`src/rtl/dlmiles_bad_sync_pkg.sv`:
```
// Shared constants for the bad/good synchronizer demonstration block:
// output-select encodings, status-bit positions and the fixed pad direction.
package dlmiles_bad_sync_pkg;

    localparam logic [2:0] SEL_GOOD = 3'd0;
    localparam logic [2:0] SEL_BAD  = 3'd1;
    localparam logic [2:0] SEL_MIS  = 3'd2;
    localparam logic [2:0] SEL_BUS  = 3'd3;
    localparam logic [2:0] SEL_LIVE = 3'd4;

    localparam int UIO_BAD_Q     = 1;
    localparam int UIO_GOOD_Q    = 2;
    localparam int UIO_MISMATCH  = 3;
    localparam int UIO_GOOD_RISE = 4;
    localparam int UIO_BAD_RISE  = 5;

    // uio[0] is the clear input; every other pad is an output.
    localparam logic [7:0] UIO_OE_VAL = 8'hFE;

endpackage

```
`src/rtl/dlmiles_bad_synchronizer_sync_chain.sv`:
```
// Plain shift-register synchronizer: STAGES flops deep, WIDTH bits wide,
// asynchronously cleared. STAGES=1 deliberately gives a single-flop sampler.
module sync_chain #(
    parameter int STAGES = 2,
    parameter int WIDTH  = 1
) (
    input  logic             clk,
    input  logic             rst_n,
    input  logic [WIDTH-1:0] d,
    output logic [WIDTH-1:0] q
);

    logic [WIDTH-1:0] stage_reg [STAGES];

    always_ff @(posedge clk or negedge rst_n) begin
        if (!rst_n) begin
            for (int i = 0; i < STAGES; i++) begin
                stage_reg[i] <= '0;
            end
        end else begin
            stage_reg[0] <= d;
            for (int i = 1; i < STAGES; i++) begin
                stage_reg[i] <= stage_reg[i-1];
            end
        end
    end

    assign q = stage_reg[STAGES-1];

endmodule

```
`src/rtl/dlmiles_bad_synchronizer.sv`:
```
// Tiny Tapeout demo: samples an async pin through a single flop and through a
// proper multi-flop chain, counting edges and disagreements between the two.
module dlmiles_bad_synchronizer #(
    parameter int SYNC_STAGES = 2,
    parameter int CNT_W       = 8
) (
    input  logic       clk,
    input  logic       rst_n,
    input  logic       ena,
    input  logic [7:0] ui_in,
    output logic [7:0] uo_out,
    input  logic [7:0] uio_in,
    output logic [7:0] uio_out,
    output logic [7:0] uio_oe
);
    import dlmiles_bad_sync_pkg::*;

    logic       async_a;
    logic [2:0] sel;
    logic [3:0] async_bus;
    logic       unused_uio;

    assign async_a    = ui_in[0];
    assign sel        = ui_in[3:1];
    assign async_bus  = ui_in[7:4];
    assign unused_uio = &{1'b0, uio_in[7:1]};

    logic       bad_q, good_q, bad_al, clr_s;
    logic       bad_d_reg, good_d_reg;
    logic       bad_rise, good_rise, mismatch;
    logic [3:0] bad_bus, good_bus;

    sync_chain #(.STAGES(1), .WIDTH(1)) u_bad (
        .clk(clk), .rst_n(rst_n), .d(async_a), .q(bad_q)
    );
    sync_chain #(.STAGES(SYNC_STAGES), .WIDTH(1)) u_good (
        .clk(clk), .rst_n(rst_n), .d(async_a), .q(good_q)
    );
    // Delay the single-flop sample so it lines up with the good path in time.
    sync_chain #(.STAGES(SYNC_STAGES-1), .WIDTH(1)) u_align (
        .clk(clk), .rst_n(rst_n), .d(bad_q), .q(bad_al)
    );
    sync_chain #(.STAGES(2), .WIDTH(1)) u_clr (
        .clk(clk), .rst_n(rst_n), .d(uio_in[0]), .q(clr_s)
    );
    sync_chain #(.STAGES(1), .WIDTH(4)) u_bad_bus (
        .clk(clk), .rst_n(rst_n), .d(async_bus), .q(bad_bus)
    );

    // Each bus bit is synchronized independently, so the bus can tear.
    for (genvar gi = 0; gi < 4; gi++) begin : g_good_bus
        sync_chain #(.STAGES(SYNC_STAGES), .WIDTH(1)) u_bit (
            .clk(clk), .rst_n(rst_n), .d(async_bus[gi]), .q(good_bus[gi])
        );
    end

    always_ff @(posedge clk or negedge rst_n) begin
        if (!rst_n) begin
            bad_d_reg  <= 1'b0;
            good_d_reg <= 1'b0;
        end else begin
            bad_d_reg  <= bad_q;
            good_d_reg <= good_q;
        end
    end

    assign bad_rise  = bad_q & ~bad_d_reg;
    assign good_rise = good_q & ~good_d_reg;
    assign mismatch  = bad_al ^ good_q;

    logic [CNT_W-1:0] good_cnt_reg, bad_cnt_reg, mis_cnt_reg;

    // Clear wins over increment and ignores ena.
    always_ff @(posedge clk or negedge rst_n) begin
        if (!rst_n) begin
            good_cnt_reg <= '0;
            bad_cnt_reg  <= '0;
            mis_cnt_reg  <= '0;
        end else if (clr_s) begin
            good_cnt_reg <= '0;
            bad_cnt_reg  <= '0;
            mis_cnt_reg  <= '0;
        end else if (ena) begin
            if (good_rise) good_cnt_reg <= good_cnt_reg + 1'b1;
            if (bad_rise)  bad_cnt_reg  <= bad_cnt_reg + 1'b1;
            if (mismatch)  mis_cnt_reg  <= mis_cnt_reg + 1'b1;
        end
    end

    always_comb begin
        uo_out = 8'h00;
        case (sel)
            SEL_GOOD: uo_out = good_cnt_reg;
            SEL_BAD:  uo_out = bad_cnt_reg;
            SEL_MIS:  uo_out = mis_cnt_reg;
            SEL_BUS:  uo_out = {bad_bus, good_bus};
            SEL_LIVE: uo_out = {4'b0000, mismatch, bad_al, good_q, bad_q};
            default:  uo_out = 8'h00;
        endcase
    end

    always_comb begin
        uio_out                = 8'h00;
        uio_out[UIO_BAD_Q]     = bad_q;
        uio_out[UIO_GOOD_Q]    = good_q;
        uio_out[UIO_MISMATCH]  = mismatch;
        uio_out[UIO_GOOD_RISE] = good_rise;
        uio_out[UIO_BAD_RISE]  = bad_rise;
    end

    assign uio_oe = UIO_OE_VAL;

endmodule

```
`config.mk`:
```
export PLATFORM = asap7
export DESIGN_NAME = dlmiles_bad_synchronizer
export DESIGN_NICKNAME = d
export VERILOG_FILES = /design/src/rtl/dlmiles_bad_sync_pkg.sv /design/src/rtl/dlmiles_bad_synchronizer_sync_chain.sv /design/src/rtl/dlmiles_bad_synchronizer.sv
export SDC_FILE = /design/constraint.sdc
export NUM_CORES = 1
export LEC_CHECK = 0
export ABC_AREA = 1
export BUFFER_PORTS_ARGS = -buffer_cell BUFx2_ASAP7_75t_R
export CAP_MARGIN = 10
export CORE_MARGIN = 1
export CORE_UTILIZATION = 48
export CORNER = TC
export CTS_BUF_LIST = BUFx8_ASAP7_75t_R
export CTS_CLUSTER_DIAMETER = 20
export DETAILED_ROUTE_END_ITERATION = 16
export GPL_TIMING_DRIVEN = 0
export PLACE_DENSITY = 0.75
export SLEW_MARGIN = 20
export SYNTH_ARGS = -nofsm -noshare
export SYNTH_HDL_FRONTEND = slang
export SYNTH_SLANG_ARGS = --single-unit
export TNS_END_PERCENT = 30
```
`constraint.sdc`:
```
# times in ps, capacitances in fF
create_clock -name clk -period 250 [get_ports clk]
set_input_delay 50 -clock clk [delete_from_list [all_inputs] [get_ports clk]]
set_output_delay 50 -clock clk [all_outputs]
set_load 0.5 [all_outputs]
```
Word-level counts from Yosys, hierarchy flattened --
Cells that the tools add are included.
Cells by class: equal/unequal tests 4, reduce and logical (&&, ||, !) cells 7, mux-type cells 8, $add $sub $neg 2, bitwise logic cells 4
Operator list (count):
- $mux W8 | 7
- $pmux W8 S5 | 1
- $add A8 B1 Y8 const B | 2
- $eq A3 B2 Y1 const B | 2
- $reduce_and A2 Y1 | 3
- $reduce_bool A2 Y1 | 3
- $eq A3 B1 Y1 const B | 1
- $eq A3 B3 Y1 const B | 1
- $logic_not A3 Y1 | 1
- $and A1 B1 Y1 | 2
- $not A1 Y1 | 2
Storage, ports and cells: input port bits 19, bits in registers 41

Depth between registers and ports, before layout --
Gate-level depths: netlist (run 1).
depth after elaboration 5, depth in mapped cells 6, gate-level depth less buffers 6

By module --
A second synthesis (run 1) with hierarchy kept.
Second synthesis, totals: cell total of the unflattened synthesis 254, area total of the unflattened synthesis 34.788 um2
Modules (own cells, without submodules):
- dlmiles_bad_synchronizer | area each 26.259 um2, cells an instance 209, seq. area each 9.856 um2, times used 1
- sync_chain at g_good_bus[0].u_bit ... | area each 0.948 um2, cells an instance 5, seq. area each 0.758 um2, times used 6
- sync_chain at u_bad_bus | area each 1.852 um2, cells an instance 9, seq. area each 1.516 um2, times used 1
- sync_chain at u_align ... | area each 0.496 um2, cells an instance 3, seq. area each 0.379 um2, times used 2

Worst setup path after synthesis (run 1) --
No wires, ideal clock.
kind register to register, from register, netlist name u_good.q, to register bad_cnt_reg[1], stages on the path, launching flop included 6, slack 34.2 ps, path buffers 0, clock period less this slack 215.8 ps, arrival 190.0 ps, data required time 224.3 ps, cells stage by stage DFFASRHQNx1 > NAND3x2 > INVx1 > NAND2x1 > NAND2x1 > AOI21x1
RTL lines:
- end signal, assigned | RTL line dlmiles_bad_synchronizer.sv:85 | if (bad_rise) bad_cnt_reg <= bad_cnt_reg + 1'b1;
- end, declared | RTL line dlmiles_bad_synchronizer.sv:71 | logic [CNT_W-1:0] good_cnt_reg, bad_cnt_reg, mis_cnt_reg;

Worst setup path after layout (run 1) --
from register bad_cnt_reg[5], to output uo_out[5]
Between the ends: word-level cells in the longest chain between the ends 1
Ends and longest elaborated chain:
- $pmux W8 S5 | RTL line dlmiles_bad_synchronizer.sv:92 | case (sel)
- end, declared | RTL line dlmiles_bad_synchronizer.sv:11 | output logic [7:0] uo_out,
No other way between the ends.

==> impl_metrics.yaml, run 1 <==
floorplanning:
  die_h_um: 9.27
  die-area_um2: 86.0
  ios: 43
  rows: 26
  initial_core_util_pct: 50.0
  die_width_um: 9.27
  core_um2: 50.8
finish:
  mostFrequentLayoutCells: "TIEHIx1, BUFx2, DFFASRHQNx1"
  drive_gt1_share_pct: 36.0
  fin_area_um2: 32.3
  nFillCells: 305
  finalNetCount: 280
  final_common_cell: "TIEHIx1"
  area_delta_synth_final_pct: 27.0
  diodes: 0
drt:
  routed_wl_um: 416
  avgViaCountPerCell: 5.26
  wl_per_cell_um: 1.33
  ant_nets: 0
  drtIter0Drc: 10
  vias: 1647
  dr.pass1.iters: 4
  drc: 0
yosys:
  synth_area_um2: 25.4
  synthesis.instances: 186
  synth.distinct_cells: 30
  synth_ff_type: "DFFASRHQNx1"
  yosys_warnings: 1
  synthArstFlopShare_pct: 100
  ys_ff_latch: 29
  avgSynthCellArea_um2: 0.137
  synth_seq_area_share_pct: 43.3
clocking:
  htree_levels: 2
  clkTransAtPathRegs_ps: 13
  clk_latency_ps: 46
  clock_path_buffers: 2
  cts-root-buf: "BUFx8"
  cts_sinks: 29
  cts-buffers-inserted: 5
  cts_tree: "done"
power:
  p_int_uw: 193
  p_leak_uw: 0.0241
  netSwitchingFraction_pct: 27.0
  ir_drop_mv: 2.27
  clkPwrFrac_pct: 48.9
  total_power_uw: 264
  powerDensity_nw_per_um2: 8180
  power_frac_seq_pct: 36.7
  p_comb_share_pct: 14.5
  switching_power_uw: 71.4
global_route:
  track_usage_pct: 6.45
  grt-ovfl-total: 0
  grt_max_degree: 30
  grt_pass1_wl_um: 693
  first_global_vias: 1556
sta:
  clock-skew-final_ps: 1.69
  final-max-slew-violation-count: 0
  rsz0062_at_grt: "true"
  fin_hold_ws_ps: 4.77
  min_period_ps: 252
  worst_slew_pin_slew_ps: 126
  period_share_pct: 101
  slew_headroom_pct: 60.8
  setup_violations: 3
  finalHoldViolations: 0
  finalWorstSetupSlack_ps: -1.92
  max_freq_ghz: 3.97
status:
  outcome: "finished, violations left"
  violations: "setup timing"
placement:
  gp_congestion: 0.505
  placed_area_um2: 30.3
  place_hpwl_um: 322
  port_buffers: 23
critical_path:
  startpoint_type: "flip-flop"
  crit_fanout: 3
  end_kind: "primary output"
  critPathRequiredTime_ps: 200
  path_class: "flip-flop to primary output"
  cp_slowest_cell: "DFFASRHQNx1"
  path_cells: "INVx1, AND2x2, OR3x1, BUFx3"
  cpPeakStageDelay_ps: 68
  worst_ep_arrival_time_ps: 202
min_path:
  hp-class: "input pin to flip-flop"
flow_run:
  max_cap_viol_count: 0
==> worst paths after layout <==
check | startpoint | endpoint | slack (ps) | cells after the start
min | ui_in[4] | u_bad_bus.q[0] | 5 | 1
min reg2reg | u_clr.stage_reg[1] | u_clr.q | 47 | 1
max | bad_cnt_reg[5] | uo_out[5] | -2 | 4
min in group asynchronous | rst_n | u_clr.q | 24 | 1
max in group asynchronous | rst_n | u_good.stage_reg[1] | 199 | 1
max reg2reg | u_good.q | bad_cnt_reg[5] | 16 | 7
==> repair_timing <==
item                       in CTS  in global routing
setup endpoints to repair       8                  9
resized for setup               5                  9
cloned                          0                  0
pin swaps                       3                  2
hold buffers                    0                  0
setup buffers                   5                  1
==> metal layers <==
metal	track usage [%]	up-vias	routed length (um)	share of wire (%)
M7	0	-	0	0
M6	0	0	0	0
M5	2.42	0	12	2.9
M4	3.31	13	42	10
M3	11.8	84	196	47
M2	14.3	888	165	40
M1	-	662	-	-
==> cells in the mapped netlist, types with 2 or more instances <==
library cell,instances,area (um^2)
DFFASRHQNx1,29,11.0
INVx1,27,1.18
NOR2x1,21,1.84
BUFx2,17,1.24
AND2x2,16,1.40
NAND2x1,15,1.31
OAI21x1,8,0.933
OR3x1,7,0.612
AOI21x1,6,0.700
AND3x1,4,0.350
AOI22x1,3,0.437
INVx4,3,0.262
NAND2x2,3,0.437
NAND3x1,3,0.481
OA21x2,3,0.306
AO21x1,2,0.175
AOI211x1,2,0.350
BUFx3,2,0.175
NAND3x2,2,0.583
NOR2x2,2,0.292
OR4x1,2,0.204
==> through the flow <==
| step | worst slack [ps] | util [%] | TNS (ps) | cells |
|---|---|---|---|---|
| 6_report | -1.92 | 63.5 | -3.33 | 313 |
| 2_1_floorplan | 34.2 | - | 0 | 225 |
| 3_5_place_dp | 3.31 | 59.6 | 0 | 300 |
| 5_1_grt | -8.02 | 63.5 | -31.3 | 313 |
| 4_1_cts | -4.27 | 62.8 | -4.47 | 312 |
| 3_3_place_gp | 4.72 | 59.6 | 0 | 300 |
==> logic make-up after synthesis <==
| logic type | Yosys count | synth area share (%) |
|---|---|---|
| DFF | 29 | 43.3 |
| buffers and inverters | 51 | 12.3 |
| and+or+nand+nor | 80 | 32.7 |
| other | 2 | 0.344 |
| AOI/OAI and AO/OA | 24 | 11.4 |
==> critical path: cells and delay by family, from the launching register on <==
kind          cells  cell delay (ps)
simple gates      2               50
flops             1               68
buf+inv           2               37
==> power groups by stage <==
stage / clock [uW] / sequential (uW) / combinational (uW)
final: 129 / 96.7 / 38.2
after CTS: 131 / 96.7 / 36.7
after global routing: 136 / 96.8 / 40.5
after detailed placement: 0 / 99.3 / 34.6
after global placement: 0 / 99.2 / 34.5
after floorplan: 0 / 99.0 / 23.9
==> area by class of cell <==
| class | count | area, um^2 | area share (%) |
|---|---|---|---|
| multi-input cells | 104 | 11.3 | 34.9 |
| flip-flops and latches | 29 | 11.0 | 34.1 |
| repair buffers | 29 | 2.33 | 7.23 |
| tie cells | 41 | 1.79 | 5.56 |
| plain buffers | 20 | 1.63 | 5.06 |
| inverters | 31 | 1.63 | 5.06 |
| well taps | 52 | 1.52 | 4.70 |
| clock buffers | 6 | 1.05 | 3.25 |
| clock inverters | 1 | 0.0437 | 0.136 |
Note: power is estimated with default switching activity, not from simulation.
==> inputs of run 2 (changes only) <==
--- a/config.mk
+++ b/config.mk
@@ -15,7 +15,8 @@
 export CTS_CLUSTER_DIAMETER = 20
 export DETAILED_ROUTE_END_ITERATION = 16
 export GPL_TIMING_DRIVEN = 0
-export PLACE_DENSITY = 0.75
+export PLACE_DENSITY = 0.84
+export SETUP_SLACK_MARGIN = 5.0
 export SLEW_MARGIN = 20
 export SYNTH_ARGS = -nofsm -noshare
 export SYNTH_HDL_FRONTEND = slang
==> impl_metrics.yaml, run 2 (same netlist as run 1, synthesis figures left out) <==
power:
  switching_power_uw: 73.5
  netSwitchingFraction_pct: 26.2
  powerDensity_nw_per_um2: 8510
  ir_drop_mv: 2.36
  p_comb_share_pct: 13.9
  p_leak_uw: 0.0256
  power_frac_seq_pct: 34.5
  p_int_uw: 207
  clkPwrFrac_pct: 51.6
  total_power_uw: 280
critical_path:
  cp-startpoint: "u_good.q"
  path_cells: "OR4x1, OA21x2, NAND2x1, BUFx3"
  worst_ep_arrival_time_ps: 200
  crit_fanout: 2
  critPathRequiredTime_ps: 200
  cp_slowest_cell: "DFFASRHQNx1"
  cp_top_family: "flip-flops"
  cpPeakStageDelay_ps: 61
  path_class: "flip-flop to primary output"
  startpoint_type: "flip-flop"
  timing.rr.start: "u_good.q"
  end_kind: "primary output"
  path_buf_inv: 1
sta:
  fin_setup_tns_ps: 0
  max_freq_ghz: 4.00
  slew_headroom_pct: 61.7
  period_share_pct: 99.9
  finalWorstSetupSlack_ps: 0.253
  final-max-slew-violation-count: 0
  clock-skew-final_ps: 1.71
  worst_slew_pin_slew_ps: 123
  setup_violations: 0
  finalHoldViolations: 0
  min_period_ps: 250
  rsz0062_at_grt: "true"
drt:
  ant_nets: 0
  drtIter0Drc: 22
  vias: 1687
  routed_wl_um: 430
  dr.pass1.iters: 2
  drc: 0
  avgViaCountPerCell: 5.31
  wl_per_cell_um: 1.35
global_route:
  grt_pass1_wl_um: 701
  grt-ovfl-total: 0
  track_usage_pct: 6.47
  first_global_vias: 1595
  grt_max_degree: 30
finish:
  mostFrequentLayoutCells: "TIEHIx1, BUFx2, DFFASRHQNx1"
  nFillCells: 288
  fin_area_um2: 32.9
  finalNetCount: 284
  area_delta_synth_final_pct: 29.7
  final_common_cell: "TIEHIx1"
  diodes: 0
  drive_gt1_share_pct: 37.2
status:
  outcome: "complete, no violations"
placement:
  dp_slack_ps: 3.53
  port_buffers: 23
  placed_area_um2: 30.3
  place_hpwl_um: 324
  gp_congestion: 0.514
clocking:
  cts_tree: "done"
  cts-root-buf: "BUFx8"
  clkTransAtPathRegs_ps: 13
  htree_levels: 2
  clock_path_buffers: 2
  cts_hold_buf: 0
  cts_sinks: 29
  cts-buffers-inserted: 5
  clk_latency_ps: 46
floorplanning:
  core_um2: 50.8
  initial_core_util_pct: 50.0
  rows: 26
  die_h_um: 9.27
  die-area_um2: 86.0
  ios: 43
  die_width_um: 9.27
min_path:
  hold_start: "ui_in[7]"
  hp-class: "input pin to flip-flop"
flow_run:
  max_cap_viol_count: 0
[run 2: final cells by class]
| cell class | count | area [um^2] | area share [%] |
|---|---|---|---|
| Buffer | 20 | 1.76 | 5.36 |
| Clock buffer | 7 | 1.22 | 3.72 |
| Clock inverter | 1 | 0.0583 | 0.177 |
| Inverter | 31 | 1.62 | 4.91 |
| Multi-Input combinational cell | 104 | 11.3 | 34.2 |
| Sequential cell | 29 | 11.0 | 33.4 |
| Tap cell | 52 | 1.52 | 4.60 |
| Tie cell | 41 | 1.79 | 5.44 |
| Timing Repair Buffer | 33 | 2.71 | 8.23 |
[run 2: power groups by stage]
stage | sequential (uW) | clock, uW | combinational [uW]
3_3_place_gp | 99.1 | 0 | 34.3
2_1_floorplan | 99.0 | 0 | 23.9
4_1_cts | 96.7 | 146 | 37.5
3_5_place_dp | 99.2 | 0 | 34.7
6_report | 96.6 | 145 | 39.0
5_1_grt | 96.8 | 151 | 41.2
[run 2: through the flow]
| stage | hold slack [ps] | util, % | instances |
|---|---|---|---|
| final | 4.93 | 64.8 | 318 |
| after global routing | 3.50 | 64.8 | 318 |
| after floorplan | 28.8 | - | 225 |
| after global placement | 47.0 | 59.6 | 300 |
| after CTS | 4.75 | 64.1 | 317 |
| after detailed placement | 49.1 | 59.6 | 300 |
[run 2: path summary, 6_finish.rpt]
check / endpoint / slack [ps] / cells past startpoint
setup / recovery: uo_out[2] / 0.3 / 4
hold / removal: g_good_bus[3].u_bit.stage_reg[1] / 5 / 1
setup reg to reg: bad_cnt_reg[1] / 18 / 7
hold reg to reg: u_clr.q / 49 / 1
max in group asynchronous: u_good.stage_reg[1] / 201 / 1
min in group asynchronous: u_clr.stage_reg[1] / 23 / 1
[run 2: timing repair]
item                       4_1_cts  5_1_grt
setup endpoints to repair       10       10
pin swaps                        2        7
setup buffers                    9        1
gates resized for setup         10        8
[run 2: per-layer routing]
| metal | GRT usage (%) | wire length (um) |
|---|---|---|
| M7 | 0 | 0 |
| M5 | 1.97 | 11 |
| M6 | 0 | 0 |
| M3 | 12.6 | 211 |
| M2 | 13.9 | 163 |
| M4 | 3.21 | 44 |
